[src/rtl/uart_cmd_pkg.sv]
// rtl/uart_cmd_pkg.sv - command/response byte codes and FSM encoding shared by the UART register command master
package uart_cmd_pkg;

  localparam int ADDR_W = 16;

  localparam logic [7:0] CMD_WR  = 8'h57;
  localparam logic [7:0] CMD_RD  = 8'h52;
  localparam logic [7:0] RSP_ACK = 8'h4B;
  localparam logic [7:0] RSP_NAK = 8'h4E;

  typedef enum logic [2:0] {
    ST_IDLE    = 3'd0,
    ST_ADDR_HI = 3'd1,
    ST_ADDR_LO = 3'd2,
    ST_DATA    = 3'd3,
    ST_WRITE   = 3'd4,
    ST_READ    = 3'd5,
    ST_RESP    = 3'd6,
    ST_NAK     = 3'd7
  } state_t;

  function automatic logic is_cmd(input logic [7:0] b);
    return (b == CMD_WR) || (b == CMD_RD);
  endfunction

endpackage

[src/rtl/uart_resp_shifter.sv]
// rtl/uart_resp_shifter.sv - loadable NB-byte response buffer, presented MSB first on a valid/ready byte stream
module uart_resp_shifter #(
  parameter int NB = 2
) (
  input  logic            i_clk,
  input  logic            i_reset,
  input  logic            i_load,
  input  logic [NB*8-1:0] i_load_data,
  input  logic [7:0]      i_load_cnt,
  output logic [7:0]      o_tx_data,
  output logic            o_tx_valid,
  input  logic            i_tx_ready,
  output logic            o_done
);

  logic [NB*8-1:0] r_buf;
  logic [7:0]      r_cnt;
  logic            w_accept;

  assign o_tx_valid = (r_cnt != 8'd0);
  assign o_tx_data  = r_buf[NB*8-1 -: 8];
  assign w_accept   = o_tx_valid && i_tx_ready;
  assign o_done     = w_accept && (r_cnt == 8'd1);

  always_ff @(posedge i_clk) begin
    if (i_reset) begin
      r_buf <= '0;
      r_cnt <= '0;
    end else if (i_load) begin
      r_buf <= i_load_data;
      r_cnt <= i_load_cnt;
    end else if (w_accept) begin
      r_buf <= r_buf << 8;
      r_cnt <= r_cnt - 8'd1;
    end
  end

endmodule

[src/rtl/uart_reg_cmd_master.sv]
// rtl/uart_reg_cmd_master.sv - parses UART bytes into register read/write commands and returns data or ACK/NAK
// Optional read timeout compiled in with UART_REG_RD_TIMEOUT_EN.
module uart_reg_cmd_master
  import uart_cmd_pkg::*;
#(
  parameter int BYTE       = 4,
  parameter int RD_TIMEOUT = 255
) (
  input  logic                i_clk,
  input  logic                i_reset,
  input  logic [7:0]          i_rx_data,
  input  logic                i_rx_valid,
  input  logic                i_rx_error,
  output logic [7:0]          o_tx_data,
  output logic                o_tx_valid,
  input  logic                i_tx_ready,
  output logic [ADDR_W-1:0]   o_addr,
  output logic [BYTE*4-1:0]   o_reg_wr_data,
  output logic                o_reg_wr_valid,
  output logic                o_rw,
  output logic                o_rd_en,
  input  logic [BYTE*4-1:0]   i_reg_rd_data,
  input  logic                i_reg_rd_valid,
  output logic                o_busy,
  output logic                o_overrun
);

  localparam int NB = BYTE / 2;
  localparam int RW = BYTE * 4;

  if (BYTE < 2 || (BYTE % 2) != 0 || RD_TIMEOUT < 1 || RD_TIMEOUT > 255) begin : g_param_check
    $error("uart_reg_cmd_master: BYTE must be even >= 2, RD_TIMEOUT in 1..255");
  end

  state_t            r_state;
  state_t            w_state_nxt;
  logic              r_is_read;
  logic              r_rw;
  logic [7:0]        r_dcnt;
  logic [ADDR_W-1:0] r_addr;
  logic [RW-1:0]     r_wr_data;
  logic              w_rx_ok;
  logic              w_timeout;
  logic              w_load;
  logic [RW-1:0]     w_load_data;
  logic [7:0]        w_load_cnt;
  logic              w_done;

  // An error strobe discards any byte arriving with it.
  assign w_rx_ok = i_rx_valid && !i_rx_error;

`ifdef UART_REG_RD_TIMEOUT_EN
  logic [7:0] r_to_cnt;

  always_ff @(posedge i_clk) begin
    if (i_reset || (r_state != ST_READ)) r_to_cnt <= '0;
    else                                 r_to_cnt <= r_to_cnt + 8'd1;
  end

  assign w_timeout = (r_state == ST_READ) && (r_to_cnt == 8'(RD_TIMEOUT - 1));
`else
  assign w_timeout = 1'b0;
`endif

  always_ff @(posedge i_clk) begin
    if (i_reset) r_state <= ST_IDLE;
    else         r_state <= w_state_nxt;
  end

  always_comb begin
    w_state_nxt = r_state;
    case (r_state)
      ST_IDLE: begin
        if (i_rx_valid) w_state_nxt = is_cmd(i_rx_data) ? ST_ADDR_HI : ST_NAK;
      end
      ST_ADDR_HI: begin
        if (i_rx_error)      w_state_nxt = ST_NAK;
        else if (i_rx_valid) w_state_nxt = ST_ADDR_LO;
      end
      ST_ADDR_LO: begin
        if (i_rx_error)      w_state_nxt = ST_NAK;
        else if (i_rx_valid) w_state_nxt = r_is_read ? ST_READ : ST_DATA;
      end
      ST_DATA: begin
        if (i_rx_error)                         w_state_nxt = ST_NAK;
        else if (i_rx_valid && r_dcnt == 8'd0)  w_state_nxt = ST_WRITE;
      end
      ST_WRITE: w_state_nxt = ST_RESP;
      ST_READ: begin
        if (i_reg_rd_valid) w_state_nxt = ST_RESP;
        else if (w_timeout) w_state_nxt = ST_NAK;
      end
      ST_RESP: if (w_done) w_state_nxt = ST_IDLE;
      ST_NAK:  if (w_done) w_state_nxt = ST_IDLE;
      default: w_state_nxt = ST_IDLE;
    endcase
  end

  always_comb begin
    o_reg_wr_valid = 1'b0;
    o_rd_en        = 1'b0;
    o_busy         = (r_state != ST_IDLE);
    o_overrun      = 1'b0;
    w_load         = 1'b0;
    w_load_data    = '0;
    w_load_cnt     = 8'd0;
    case (r_state)
      ST_WRITE: begin
        o_reg_wr_valid          = 1'b1;
        o_overrun               = i_rx_valid;
        w_load                  = 1'b1;
        w_load_data[RW-1 -: 8]  = RSP_ACK;
        w_load_cnt              = 8'd1;
      end
      ST_READ: begin
        o_rd_en   = 1'b1;
        o_overrun = i_rx_valid;
        if (i_reg_rd_valid) begin
          w_load      = 1'b1;
          w_load_data = i_reg_rd_data;
          w_load_cnt  = 8'(NB);
        end
      end
      ST_RESP, ST_NAK: o_overrun = i_rx_valid;
      default: ;
    endcase
    if (w_state_nxt == ST_NAK && r_state != ST_NAK) begin
      w_load                 = 1'b1;
      w_load_data            = '0;
      w_load_data[RW-1 -: 8] = RSP_NAK;
      w_load_cnt             = 8'd1;
    end
  end

  always_ff @(posedge i_clk) begin
    if (i_reset) begin
      r_addr    <= '0;
      r_wr_data <= '0;
      r_is_read <= 1'b0;
      r_rw      <= 1'b0;
      r_dcnt    <= '0;
    end else begin
      case (r_state)
        ST_IDLE: if (i_rx_valid && is_cmd(i_rx_data)) r_is_read <= (i_rx_data == CMD_RD);
        ST_ADDR_HI, ST_ADDR_LO: if (w_rx_ok) r_addr <= (r_addr << 8) | ADDR_W'(i_rx_data);
        ST_DATA: begin
          if (w_rx_ok) begin
            r_wr_data <= (r_wr_data << 8) | RW'(i_rx_data);
            r_dcnt    <= r_dcnt - 8'd1;
          end
        end
        default: ;
      endcase
      if (r_state == ST_ADDR_LO && w_state_nxt == ST_DATA) r_dcnt <= 8'(NB - 1);
      // rw stays high through the read response and clears once the frame is finished
      if (w_state_nxt == ST_READ)                                r_rw <= 1'b1;
      else if (w_state_nxt == ST_IDLE || w_state_nxt == ST_NAK)  r_rw <= 1'b0;
    end
  end

  assign o_addr        = r_addr;
  assign o_reg_wr_data = r_wr_data;
  assign o_rw          = r_rw;

  uart_resp_shifter #(.NB(NB)) u_resp (
    .i_clk       (i_clk),
    .i_reset     (i_reset),
    .i_load      (w_load),
    .i_load_data (w_load_data),
    .i_load_cnt  (w_load_cnt),
    .o_tx_data   (o_tx_data),
    .o_tx_valid  (o_tx_valid),
    .i_tx_ready  (i_tx_ready),
    .o_done      (w_done)
  );

endmodule

[config.mk]
export PLATFORM = asap7
export DESIGN_NAME = uart_reg_cmd_master
export DESIGN_NICKNAME = d
export VERILOG_FILES = /design/src/rtl/uart_cmd_pkg.sv /design/src/rtl/uart_resp_shifter.sv /design/src/rtl/uart_reg_cmd_master.sv
export SDC_FILE = /design/constraint.sdc
export NUM_CORES = 1
export LEC_CHECK = 0
export ABC_AREA = 1
export BUFFER_PORTS_ARGS = -buffer_cell BUFx2_ASAP7_75t_R
export CAP_MARGIN = 20
export CORE_MARGIN = 1
export CORE_UTILIZATION = 57
export CORNER = TC
export DETAILED_ROUTE_END_ITERATION = 12
export GPL_TIMING_DRIVEN = 0
export PLACE_DENSITY = 0.82
export SLEW_MARGIN = 30
export SYNTH_ARGS = -nofsm -noshare
export SYNTH_HDL_FRONTEND = slang
export SYNTH_SLANG_ARGS = --single-unit
[constraint.sdc]
# times in ps, capacitances in fF
create_clock -name i_clk -period 505 [get_ports i_clk]
set_clock_uncertainty 5 [all_clocks]
set_input_delay 101 -clock i_clk [delete_from_list [all_inputs] [get_ports i_clk]]
set_output_delay 101 -clock i_clk [all_outputs]
set_load 1 [all_outputs]
## Word-level counts from Yosys, hierarchy flattened

Cells that the tools add are included.

| word-level totals | value |
|---|---|
| word-level logic and storage cells | 88 |
| output and inout port bits | 46 |
| flip-flop bits (word level) | 69 |
| input port bits | 30 |

| cells by class | value |
|---|---|
| $add $sub $neg | 2 |
| bitwise logic cells | 2 |
| reduce and logical (&&, ||, !) cells | 27 |
| equality and inequality tests | 14 |
| mux-type cells | 34 |

Operators by type and width:

| kind | number |
|---|---|
| $mux W16 | 4 |
| $mux W3 | 11 |
| $mux W8 | 4 |
| $or A16 B8 Y16 | 2 |
| $pmux W3 S7 | 1 |
| $eq A3 B3 Y1 const B | 6 |
| $eq A8 B7 Y1 const B | 2 |
| $pmux W8 S2 | 1 |
| $sub A8 B1 Y8 const B | 2 |
| $mux W1 | 10 |
| $eq A3 B2 Y1 const B | 3 |
| $eq A8 B1 Y1 const B | 1 |
| $logic_not A8 Y1 | 1 |
| $reduce_and A2 Y1 | 4 |
| $reduce_bool A2 Y1 | 4 |
| $reduce_bool A8 Y1 | 1 |
| $logic_and A1 B1 Y1 | 7 |
| $logic_not A3 Y1 | 2 |
| $reduce_or A2 Y1 | 3 |
| $pmux W2 S2 | 1 |
| $reduce_or A4 Y1 | 1 |
| $eq A3 B1 Y1 const B | 1 |
| $ne A3 B3 Y1 const B | 1 |
| $reduce_bool A3 Y1 | 1 |
| 4 further kinds | 5 |

## Depth between registers and ports, before layout

Gate-level depths: netlist (run 1).

| logic depth | value |
|---|---|
| depth in word-level cells | 9 |
| mapped depth | 14 |

## Modules after synthesis

A second synthesis (run 1) with hierarchy kept.

| second synthesis, totals | value |
|---|---|
| cells, all modules | 487 |
| area total of the unflattened synthesis | 58.976 um^2 |

Modules (own cells, without submodules):

| module | sequential area each (um^2) | area each (um^2) | instances | cells an instance |
|---|---|---|---|---|
| uart_reg_cmd_master | 13.122 | 38.214 | 1 | 317 |
| uart_resp_shifter | 6.998 | 20.762 | 1 | 170 |

## Least setup slack after synthesis (run 1)

OpenSTA, ideal clock, no wires.

| path | value |
|---|---|
| path type | input to register |
| start point | input port i_rx_error |
| end point | register u_resp.r_buf[14] |
| required time | 479.4 ps |
| path slack | 104.3 ps |
| cell stages on the path | 13 |
| path buffers | 1 |
| arrival time | 375.1 ps |
| cell sequence | BUFx2 -> INVx2 -> NAND3x1 -> NAND2x1 -> NAND2x1 -> NOR2x2 -> NAND3x2 -> NAND2x2 -> OAI21x1 -> NOR2x2 -> INVx2 -> OAI21x1 -> NOR2x1 |

| between the ends | value |
|---|---|
| longest elaborated chain between the ends | 6 |

Ends and longest elaborated chain:

| what | line | source |
|---|---|---|
| start, declared | uart_reg_cmd_master.sv:13 | `input logic i_rx_error,` |
| $mux W3, on equally long branches | uart_reg_cmd_master.sv:77, uart_reg_cmd_master.sv:81, uart_reg_cmd_master.sv:85 |  |
| $pmux W3 S7 * | uart_reg_cmd_master.sv:72 | `case (r_state)` |
| $eq A3 B3 Y1 * | uart_reg_cmd_master.sv:127 | `if (w_state_nxt == ST_NAK && r_state != ST_NAK) begin` |
| $logic_and A1 B1 Y1 * | uart_reg_cmd_master.sv:127 |  |
| $mux W16 / $mux W1 (equally long branches) | uart_reg_cmd_master.sv:127 |  |
| $mux W16 / $reduce_bool A2 Y1 (equally long branches) | -- |  |
| end signal, assigned | uart_resp_shifter.sv:30 | `r_buf <= i_load_data;` |
| end signal, assigned | uart_resp_shifter.sv:33 | `r_buf <= r_buf << 8;` |
| end, declared | uart_resp_shifter.sv:16 | `logic [NB*8-1:0] r_buf;` |

Every way passes the cells marked *; elsewhere a longest branch is shown, timed or not.
A chain may end at the register's enable or synchronous reset.

## Worst setup path in the final report (run 1)

| path | value |
|---|---|
| start point | register r_state[1] |
| end point | register u_resp.r_buf[14] |

| between the ends | value |
|---|---|
| longest elaborated chain between the ends | 7 |

Ends and longest elaborated chain:

| what | line | source |
|---|---|---|
| start, declared | uart_reg_cmd_master.sv:35 | `state_t r_state;` |
| start signal, assigned | uart_reg_cmd_master.sv:67 | `else r_state <= w_state_nxt;` |
| $eq A3 B3 Y1 (tied with other cells) | uart_reg_cmd_master.sv:72 |  |
| $reduce_or A2 Y1 (no source line) (tied with other cells) | -- |  |
| $pmux W3 S7 | uart_reg_cmd_master.sv:72 |  |
| $eq A3 B3 Y1 | uart_reg_cmd_master.sv:127 |  |
| $logic_and A1 B1 Y1 | uart_reg_cmd_master.sv:127 |  |
| $mux W16 / $mux W1 (equally long branches) | uart_reg_cmd_master.sv:127 |  |
| $mux W16 / $reduce_bool A2 Y1 (equally long branches) | -- |  |

Several ways; a longest one is shown, not always the timed one.

==> impl_metrics.py, run 1 <==
metrics = {
    "yosys": {
        "ys_top_cells_by_area": "DFFHQNx1 (36%), NAND2x1 (11%), NOR2x1 (6.7%), OA21x2 (6.2%), INVx1 (5.5%)",
        "synth_cells": 465,
        "synth_common_cells": "NAND2x1 (72), INVx1 (71), DFFHQNx1 (69), NOR2x1 (43), OA21x2 (34)",
        "synth_top_area_cell": "DFFHQNx1",
        "synth_area_per_cell_um2": 0.121,
        "synthDistinctLibCells": 30,
        "async_flop_share_pct": 0,
        "synth_most_common_cell": "NAND2x1",
        "synth_area_um2": 56.3,
        "yosys_warnings": 1,
        "syn_nets": 495,
        "synth_seq_cells": 69,
        "yosysSeqAreaShare_pct": 35.8,
        "yosys.area.top_type_share_pct": 35.8,
        "synth_ff_type": "DFFHQNx1",
    },
    "timing": {
        "max_freq_ghz": 2.55,
        "fin_crit_sh_pct": 77.6,
        "slew_violations": 0,
        "hold_viol_final": 0,
        "slew_headroom_pct": 70.3,
        "worst_slew_pin_slew_ps": 95.2,
        "fin_tns_setup_ps": 0,
        "finalCriticalPeriod_ps": 392,
        "finalWorstSetupSlack_ps": 113,
        "rsz0062_at_grt": "false",
        "setup_viol": 0,
        "holdWs_ps": 42.2,
    },
    "routing": {
        "dr_wl_m3_um": 454,
        "ant_nets": 0,
        "wl_m4_um": 111,
        "drt-total-wl_um": 987,
        "dr.pass1.iters": 3,
        "wl_m2_um": 386,
        "vias": 3917,
        "routed.top_layer": "M5",
        "remaining_drc_errors": 0,
        "viasPerCell": 6.26,
        "wl_per_cell_um": 1.58,
        "drt_iter0_markers": 65,
    },
    "clock_network": {
        "clk_pin_slew_ps": 36,
        "postCtsHoldBufs": 0,
        "worstSkewPairLatency_ps": 65,
        "clockBufferDepth": 2,
        "cts.repair.resized": 0,
        "htreeDepth": 3,
        "cts_setup_buffers": 0,
        "cts_buffers": 9,
        "clock_sinks": 69,
        "cts_tree": "built",
        "cts-root-buf": "BUFx2",
    },
    "final_layout": {
        "nets": 579,
        "fin_util_pct": 68.3,
        "fillers": 513,
        "area_growth_pct": 16.7,
        "drive_gt1_share_pct": 37.5,
        "diodes": 0,
    },
    "worst_hold_path": {
        "hold_path_class": "in2reg",
    },
    "setup_path": {
        "critPathCaptureType": "flop",
        "crit_fanout": 9,
        "cp.required_ps": 552,
        "startpoint_type": "flop",
        "worst-setup-path-type": "reg2reg",
        "cp_data_arrival_time_ps": 439,
    },
    "pwr": {
        "ir_worst_vdd_uv": 4320,
        "power_leakage_nw": 60.2,
        "p_per_area_nw_per_um2": 11500,
    },
    "floorplanning": {
        "die_h_um": 11.9,
        "num_rows": 36,
        "ioPinCount": 76,
        "die_area_um2": 142,
        "initial_core_util_pct": 58.6,
        "coreArea_um2": 96.1,
        "die_w_um": 11.9,
    },
    "placed_design": {
        "dp_hpwl_um": 776,
        "gp_congestion": 0.551,
        "io_buffers": 73,
        "dpl_worst_slack_ps": 70.3,
    },
    "job": {
        "maxCapViolCount": 0,
    },
    "outcome": {
        "status": "completed",
    },
    "global_route": {
        "grt_overflow_total": 0,
        "grt_first_pass_wirelength_mm": 1.64,
        "first_global_vias": 3776,
        "grt_max_degree": 12,
        "globalRouteTotalUtil_pct": 9.06,
    },
}
==> layout make-up <==
cell class	instances	area (um2)	area share (%)
inverters	77	3.50	5.33
clock buffers	16	1.97	3.00
plain buffers	29	2.29	3.49
multi-input cells	290	30.3	46.2
flip-flops and latches	69	20.1	30.7
repair buffers	73	5.32	8.11
well taps	72	2.10	3.20
==> routing by layer <==
layer	vias up	global-route usage, %
M1	1635	-
M2	2050	20.9
M3	195	16.9
M4	37	3.68
M5	0	3.07
M6	0	0
M7	-	0
==> worst paths after layout <==
| check | from | endpoint | slack (ps) | cells after the start |
|---|---|---|---|---|
| setup reg to reg | r_state[1] | u_resp.r_buf[14] | 113 | 14 |
| setup / recovery | r_state[1] | u_resp.r_buf[14] | 113 | 14 |
| hold reg to reg | u_resp.r_cnt[7] | u_resp.r_cnt[7] | 47 | 1 |
| hold / removal | i_reset | r_state[0] | 42 | 2 |
==> report_power, final <==
group          switching [W]  total (W)  internal, W
Clock              0.0000576   0.000126    0.0000681
Sequential         0.0000165   0.000227     0.000210
Combinational       0.000246   0.000402     0.000156
==> metrics by stage <==
stage               cells  area (um2)  power (W)
floorplan             465        56.2   0.000576
global placement      610        63.7   0.000633
detailed placement    610        63.7   0.000636
CTS                   626        65.6   0.000757
global route          626        65.6   0.000782
finish                626        65.6   0.000754
==> state kept, by name, summed over array words and instances, names as in the netlist <==
register / count
r_state: 3
r_is_read: 1
o_addr: 16
u_resp.r_cnt: 8
r_dcnt: 8
u_resp.r_buf: 16
o_reg_wr_data: 16
o_rw: 1
==> kinds of logic after synthesis <==
kind of cell,count (synthesis),share of synthesized area [%]
buffers and inverters,106,10.3
XOR/XNOR,8,2.28
flip-flops,69,35.8
AND/OR/NAND/NOR,167,28.6
AO/OA/AOI/OAI,115,23.0
==> worst max-delay path, cell delays in order (launching register included) <==
cell and delay (ps):
DFFHQNx1 58, BUFx6f 27, INVx5 14, NAND2x2 13
NOR2x2 15, INVx2 12, AOI21x1 28, NOR2x2 22
NAND3x2 25, NAND2x2 15, OAI21x1 49, NOR2x2 29
INVx2 31, OAI21x1 16, NOR2x1 14
==> placed cells by master, fill, tap and decap left out, types with 3 or more instances in the layout <==
master	instances
NOR2x1	43
AND2x2	13
NAND2x2	3
DFFHQNx1	69
AO21x1	8
OA21x2	34
OA211x2	20
BUFx4f	4
NOR3x1	6
NOR2x2	4
AND3x1	9
AOI22x1	4
INVx1	71
BUFx2	107
OAI21x1	21
NAND3x1	6
AOI21x1	24
NAND2x1	72
INVx2	5
OR3x1	8
XOR2x2	7
Note: power is estimated with default switching activity, not from simulation.
==> inputs of run 2 (changes only) <==
==> constraint.sdc (replaced) <==
# times in ps, capacitances in fF
create_clock -name i_clk -period 405 [get_ports i_clk]
set_clock_uncertainty 5 [all_clocks]
set_input_delay 81 -clock i_clk [delete_from_list [all_inputs] [get_ports i_clk]]
set_output_delay 81 -clock i_clk [all_outputs]
set_load 1 [all_outputs]
==> impl_metrics.py, run 2 (synthesized netlist as in run 1, its figures left out) <==
metrics = {
    "worst_hold_path": {
        "hold_path_class": "in2reg",
        "min_to": "r_state[0]",
        "min_path_cells": 2,
        "hold_start": "i_reset",
    },
    "timing": {
        "fin_tns_setup_ps": 0,
        "max_freq_ghz": 2.61,
        "rsz0062_at_grt": "false",
        "setup_viol": 0,
        "finalCriticalPeriod_ps": 383,
        "hold_viol_final": 0,
        "holdWs_ps": 22.8,
        "fin_crit_sh_pct": 94.6,
        "slew_headroom_pct": 73.5,
        "worst_slew_pin_slew_ps": 84.8,
        "slew_violations": 0,
    },
    "routing": {
        "routed.top_layer": "M5",
        "dr_wl_m3_um": 450,
        "viasPerCell": 6.19,
        "dr.pass1.iters": 3,
        "wl_m2_um": 385,
        "wl_m4_um": 115,
        "wl_per_cell_um": 1.57,
        "ant_nets": 0,
        "vias": 3897,
        "drt_iter0_markers": 74,
        "remaining_drc_errors": 0,
        "drt-total-wl_um": 986,
    },
    "pwr": {
        "power_leakage_nw": 60.7,
        "p_per_area_nw_per_um2": 14500,
        "ir_worst_vdd_uv": 5560,
        "finalPower_w": 0.000956,
    },
    "final_layout": {
        "area_growth_pct": 17.3,
        "nets": 583,
        "instances_no_fill": 630,
        "diodes": 0,
        "final_cell_mix": "BUFx2 (107), NAND2x1 (72), INVx1 (71)",
        "final_common_cell": "BUFx2",
        "seq_area_um2": 20.1,
        "fillers": 513,
        "multi_input_area_um2": 30.3,
        "fin_util_pct": 68.7,
        "drive_gt1_share_pct": 38.0,
    },
    "floorplanning": {
        "ioPinCount": 76,
        "coreArea_um2": 96.1,
        "die_w_um": 11.9,
        "initial_core_util_pct": 58.6,
        "die_h_um": 11.9,
        "num_rows": 36,
        "die_area_um2": 142,
    },
    "setup_path": {
        "max_stage_delay_ps": 58,
        "cp_data_arrival_time_ps": 429,
        "cpMostUsedCell": "NOR2x2",
        "worstPathCellList": "BUFx6f > INVx5 > NAND2x2 > NOR2x2 > INVx2 > AOI21x1 > NOR2x2 > NAND3x2 > NAND2x2 > OAI21x1 > NOR2x2 > INVx2 > OAI21x1 > NOR2x1",
        "ff2ff_path_depth": 14,
        "worst-setup-path-type": "reg2reg",
        "startpoint_type": "flop",
        "r2r_end": "u_resp.r_buf[14]",
        "crit_slowest_cell": "DFFHQNx1",
        "critPathCaptureType": "flop",
        "crit_fanout": 8,
        "timing.rr.start": "r_state[1]",
        "reg2reg_slack_ps": 22,
        "cp.required_ps": 451,
    },
    "clock_network": {
        "cts_tree": "built",
        "worstSkewPairLatency_ps": 64,
        "cts_buffers": 9,
        "clock_sinks": 69,
        "htreeDepth": 3,
        "clockBufferDepth": 2,
        "cts.repair.resized": 0,
        "cts-root-buf": "BUFx2",
        "clk_pin_slew_ps": 35,
    },
    "job": {
        "maxCapViolCount": 0,
    },
    "placed_design": {
        "io_buffers": 73,
        "gp_congestion": 0.551,
        "dp_cells": 610,
        "dp_hpwl_um": 776,
    },
    "global_route": {
        "first_global_vias": 3776,
        "grt_first_pass_wirelength_mm": 1.64,
        "globalRouteTotalUtil_pct": 9.06,
        "grt_overflow_total": 0,
        "grt_max_degree": 12,
    },
    "outcome": {
        "status": "completed",
    },
}
==> run 2: cell count changes in the layout (fill, tap and decap cells not counted) <==
cell,change
BUFx3,+4
==> run 2: area by class of cell <==
cell class | count | area share, %
timing repair buffer | 77 | 8.59
inverter | 77 | 5.30
sequential | 69 | 30.5
multi-input combinational | 290 | 46.0
tap | 72 | 3.18
buffer | 29 | 3.47
clock buffer | 16 | 2.98
==> run 2: worst max-delay path: cells and delay by family (launching register included) <==
family,cells,cell delay (ps)
DFF,1,58
and+or+nand+nor,7,131
AOI/OAI and AO/OA,3,88
buffers and inverters,4,83
==> run 2: through the flow <==
| step | setup WS (ps) | area, um2 |
|---|---|---|
| floorplan | 24.3 | 56.2 |
| global route | 1.34 | 66.0 |
| detailed placement | -9.74 | 63.7 |
| global placement | -9.29 | 63.7 |
| CTS | 14.8 | 65.6 |
| finish | 22.0 | 66.0 |
==> run 2: worst max-delay path by stage <==
stage / startpoint / end / slack, ps / cells after the start
3_3_place_gp: i_rx_valid / u_resp.r_buf[14] / -9 / 13
3_5_place_dp: i_rx_valid / u_resp.r_buf[14] / -10 / 13
5_1_grt: r_state[1] / u_resp.r_buf[13] / 1 / 14
6_report: r_state[1] / u_resp.r_buf[14] / 22 / 14
2_1_floorplan: i_rx_error / u_resp.r_buf[14] / 24 / 13
4_1_cts: r_state[1] / u_resp.r_buf[14] / 15 / 14
==> run 2: what timing repair did <==
| item | 4_1_cts | 5_1_grt |
|---|---|---|
| setup endpoints to repair | 0 | 8 |
| setup buffers | 0 | 4 |
| hold buffers | 0 | 0 |
==> run 2: routing by layer <==
metal | vias to the layer above | global-route usage [%]
M1 | 1643 | -
M2 | 2026 | 20.9
M3 | 190 | 16.9
M4 | 38 | 3.68
M5 | 0 | 3.07
M6 | 0 | 0
M7 | - | 0
==> run 2: power breakdown <==
group	total [W]	switching [W]	internal [W]
clock network	0.000156	0.0000714	0.0000849
registers	0.000283	0.0000206	0.000262
logic	0.000517	0.000309	0.000208
==> inputs of run 3 (changes only) <==
--- a/config.mk
+++ b/config.mk
@@ -5,15 +5,14 @@
 export SDC_FILE = /design/constraint.sdc
 export NUM_CORES = 1
 export LEC_CHECK = 0
-export ABC_AREA = 1
 export BUFFER_PORTS_ARGS = -buffer_cell BUFx2_ASAP7_75t_R
 export CAP_MARGIN = 20
 export CORE_MARGIN = 1
-export CORE_UTILIZATION = 57
+export CORE_UTILIZATION = 60
 export CORNER = TC
 export DETAILED_ROUTE_END_ITERATION = 12
 export GPL_TIMING_DRIVEN = 0
-export PLACE_DENSITY = 0.82
+export PLACE_DENSITY = 0.87
 export SLEW_MARGIN = 30
 export SYNTH_ARGS = -nofsm -noshare
 export SYNTH_HDL_FRONTEND = slang
==> constraint.sdc (replaced) <==
# times in ps, capacitances in fF
create_clock -name i_clk -period 500 [get_ports i_clk]
set_clock_uncertainty 5 [all_clocks]
set_input_delay 100 -clock i_clk [delete_from_list [all_inputs] [get_ports i_clk]]
set_output_delay 100 -clock i_clk [all_outputs]
set_load 1 [all_outputs]
==> impl_metrics.py, run 3 <==
metrics = {
    "floorplanning": {
        "ioPinCount": 76,
        "die_w_um": 11.1,
        "coreArea_um2": 80.4,
        "initial_core_util_pct": 61.8,
        "die_area_um2": 123,
        "num_rows": 33,
        "die_h_um": 11.1,
    },
    "timing": {
        "worst_slew_pin_slew_ps": 80.0,
        "finalCriticalPeriod_ps": 375,
        "slew_violations": 0,
        "slew_headroom_pct": 75.0,
        "fin_crit_sh_pct": 75.1,
        "holdWs_ps": 44.8,
        "hold_viol_final": 0,
        "max_freq_ghz": 2.66,
        "setup_viol": 0,
        "rsz0062_at_grt": "false",
        "fin_tns_setup_ps": 0,
    },
    "clock_network": {
        "clk_pin_slew_ps": 39,
        "cts-root-buf": "BUFx2",
        "postCtsHoldBufs": 0,
        "worstSkewPairLatency_ps": 66,
        "cts_setup_buffers": 0,
        "clock_sinks": 69,
        "htreeDepth": 3,
        "cts_tree": "built",
        "cts_buffers": 9,
        "cts.repair.resized": 0,
        "clockBufferDepth": 2,
    },
    "worst_hold_path": {
        "hold_path_class": "in2reg",
        "min_path_cells": 2,
    },
    "setup_path": {
        "crit_fanout": 10,
        "ff2ff_path_depth": 9,
        "critPathCaptureType": "flop",
        "cp_data_arrival_time_ps": 423,
        "worst-setup-path-type": "reg2reg",
        "startpoint_type": "flop",
        "cp.required_ps": 547,
    },
    "final_layout": {
        "design_area_um2": 58.3,
        "fin_util_pct": 72.6,
        "area_growth_pct": 17.4,
        "fillers": 433,
        "diodes": 0,
        "final_cell_mix": "BUFx2 (109), INVx1 (70), DFFHQNx1 (69)",
        "drive_gt1_share_pct": 47.4,
        "nets": 512,
        "final_common_cell": "BUFx2",
    },
    "pwr": {
        "p_per_area_nw_per_um2": 11500,
        "power_leakage_nw": 55.5,
        "ir_worst_vdd_uv": 3450,
    },
    "yosys": {
        "synth_cells": 399,
        "synth_seq_cells": 69,
        "async_flop_share_pct": 0,
        "ys_top_cells_by_area": "DFFHQNx1 (41%), OA211x2 (11%), NAND2x1 (6.9%), INVx1 (6.2%), AND3x1 (4.4%)",
        "yosys_warnings": 1,
        "synth_ff_type": "DFFHQNx1",
        "synth_area_per_cell_um2": 0.124,
        "synth_top_area_cell": "DFFHQNx1",
        "synth_most_common_cell": "INVx1",
        "yosysSeqAreaShare_pct": 40.5,
        "synth_area_um2": 49.6,
        "synthDistinctLibCells": 32,
        "syn_nets": 429,
        "yosys.area.top_type_share_pct": 40.5,
        "synth_common_cells": "INVx1 (70), DFFHQNx1 (69), OA211x2 (48), NAND2x1 (39), BUFx2 (27)",
    },
    "placed_design": {
        "gp_congestion": 0.562,
        "place_area_um2": 56.8,
        "dp_hpwl_um": 719,
        "io_buffers": 72,
    },
    "global_route": {
        "grt_max_degree": 13,
        "grt_overflow_total": 0,
        "globalRouteTotalUtil_pct": 9.39,
        "first_global_vias": 3418,
        "grt_first_pass_wirelength_mm": 1.50,
    },
    "job": {
        "maxCapViolCount": 0,
    },
    "routing": {
        "vias": 3694,
        "dr.pass1.iters": 3,
        "ant_nets": 0,
        "viasPerCell": 6.68,
        "drt-total-wl_um": 924,
        "drt_iter0_markers": 47,
        "remaining_drc_errors": 0,
        "wl_per_cell_um": 1.67,
    },
    "outcome": {
        "status": "completed",
    },
}
[run 3: cell type report]
| class | instances | area, um2 | share of cell area [%] |
|---|---|---|---|
| plain buffers | 30 | 2.41 | 4.13 |
| clock buffers | 12 | 1.14 | 1.95 |
| clock inverters | 4 | 0.350 | 0.600 |
| inverters | 72 | 3.21 | 5.50 |
| multi-input cells | 228 | 23.9 | 41.0 |
| flip-flops and latches | 69 | 20.1 | 34.5 |
| well taps | 66 | 1.92 | 3.30 |
| repair buffers | 72 | 5.25 | 9.00 |
[run 3: critical path: stages (launching register included)]
cell	delay, ps
DFFHQNx1	74
BUFx2	42
NAND2x1	25
OA211x2	45
AOI21x1	13
OA222x2	38
AO21x2	27
BUFx2	37
AND3x1	32
OA21x2	22
[run 3: final timing paths]
path,startpoint,end,slack [ps]
max,r_state[2],u_resp.r_buf[7],125
min,i_tx_ready,u_resp.r_cnt[7],45
max reg2reg,r_state[2],u_resp.r_buf[7],125
min reg2reg,u_resp.r_buf[9],u_resp.r_buf[9],53
[run 3: logic make-up after synthesis]
logic type | share of synthesized area, %
AOI/OAI and AO/OA | 22.7
DFF | 40.5
and+or+nand+nor | 22.6
xor gates and xnor gates | 2.91
buffers and inverters | 11.3
[run 3: routing by layer]
metal | global-route usage, % | routed length, um | part of all wire, % | vias up
M1 | - | - | - | 1484
M2 | 20.5 | 344 | 37 | 1895
M3 | 18.0 | 436 | 47 | 260
M4 | 3.61 | 97 | 10 | 55
M5 | 3.82 | 45 | 4.9 | 0
M6 | 0 | 0 | 0 | 0
M7 | 0 | 0 | 0 | -
[run 3: report_power, final]
part	internal, W	total (W)	switching, W
clock network	0.0000408	0.000102	0.0000613
logic	0.000164	0.000331	0.000168
registers	0.000216	0.000237	0.0000203
total	0.000421	0.000670	0.000249
[run 3: through the flow]
step                worst slack, ps  total power [W]  cells
CTS                             129         0.000669    553
global placement                108         0.000569    537
detailed placement              105         0.000573    537
floorplan                       126         0.000517    399
global route                    117         0.000691    553
finish                          125         0.000670    553
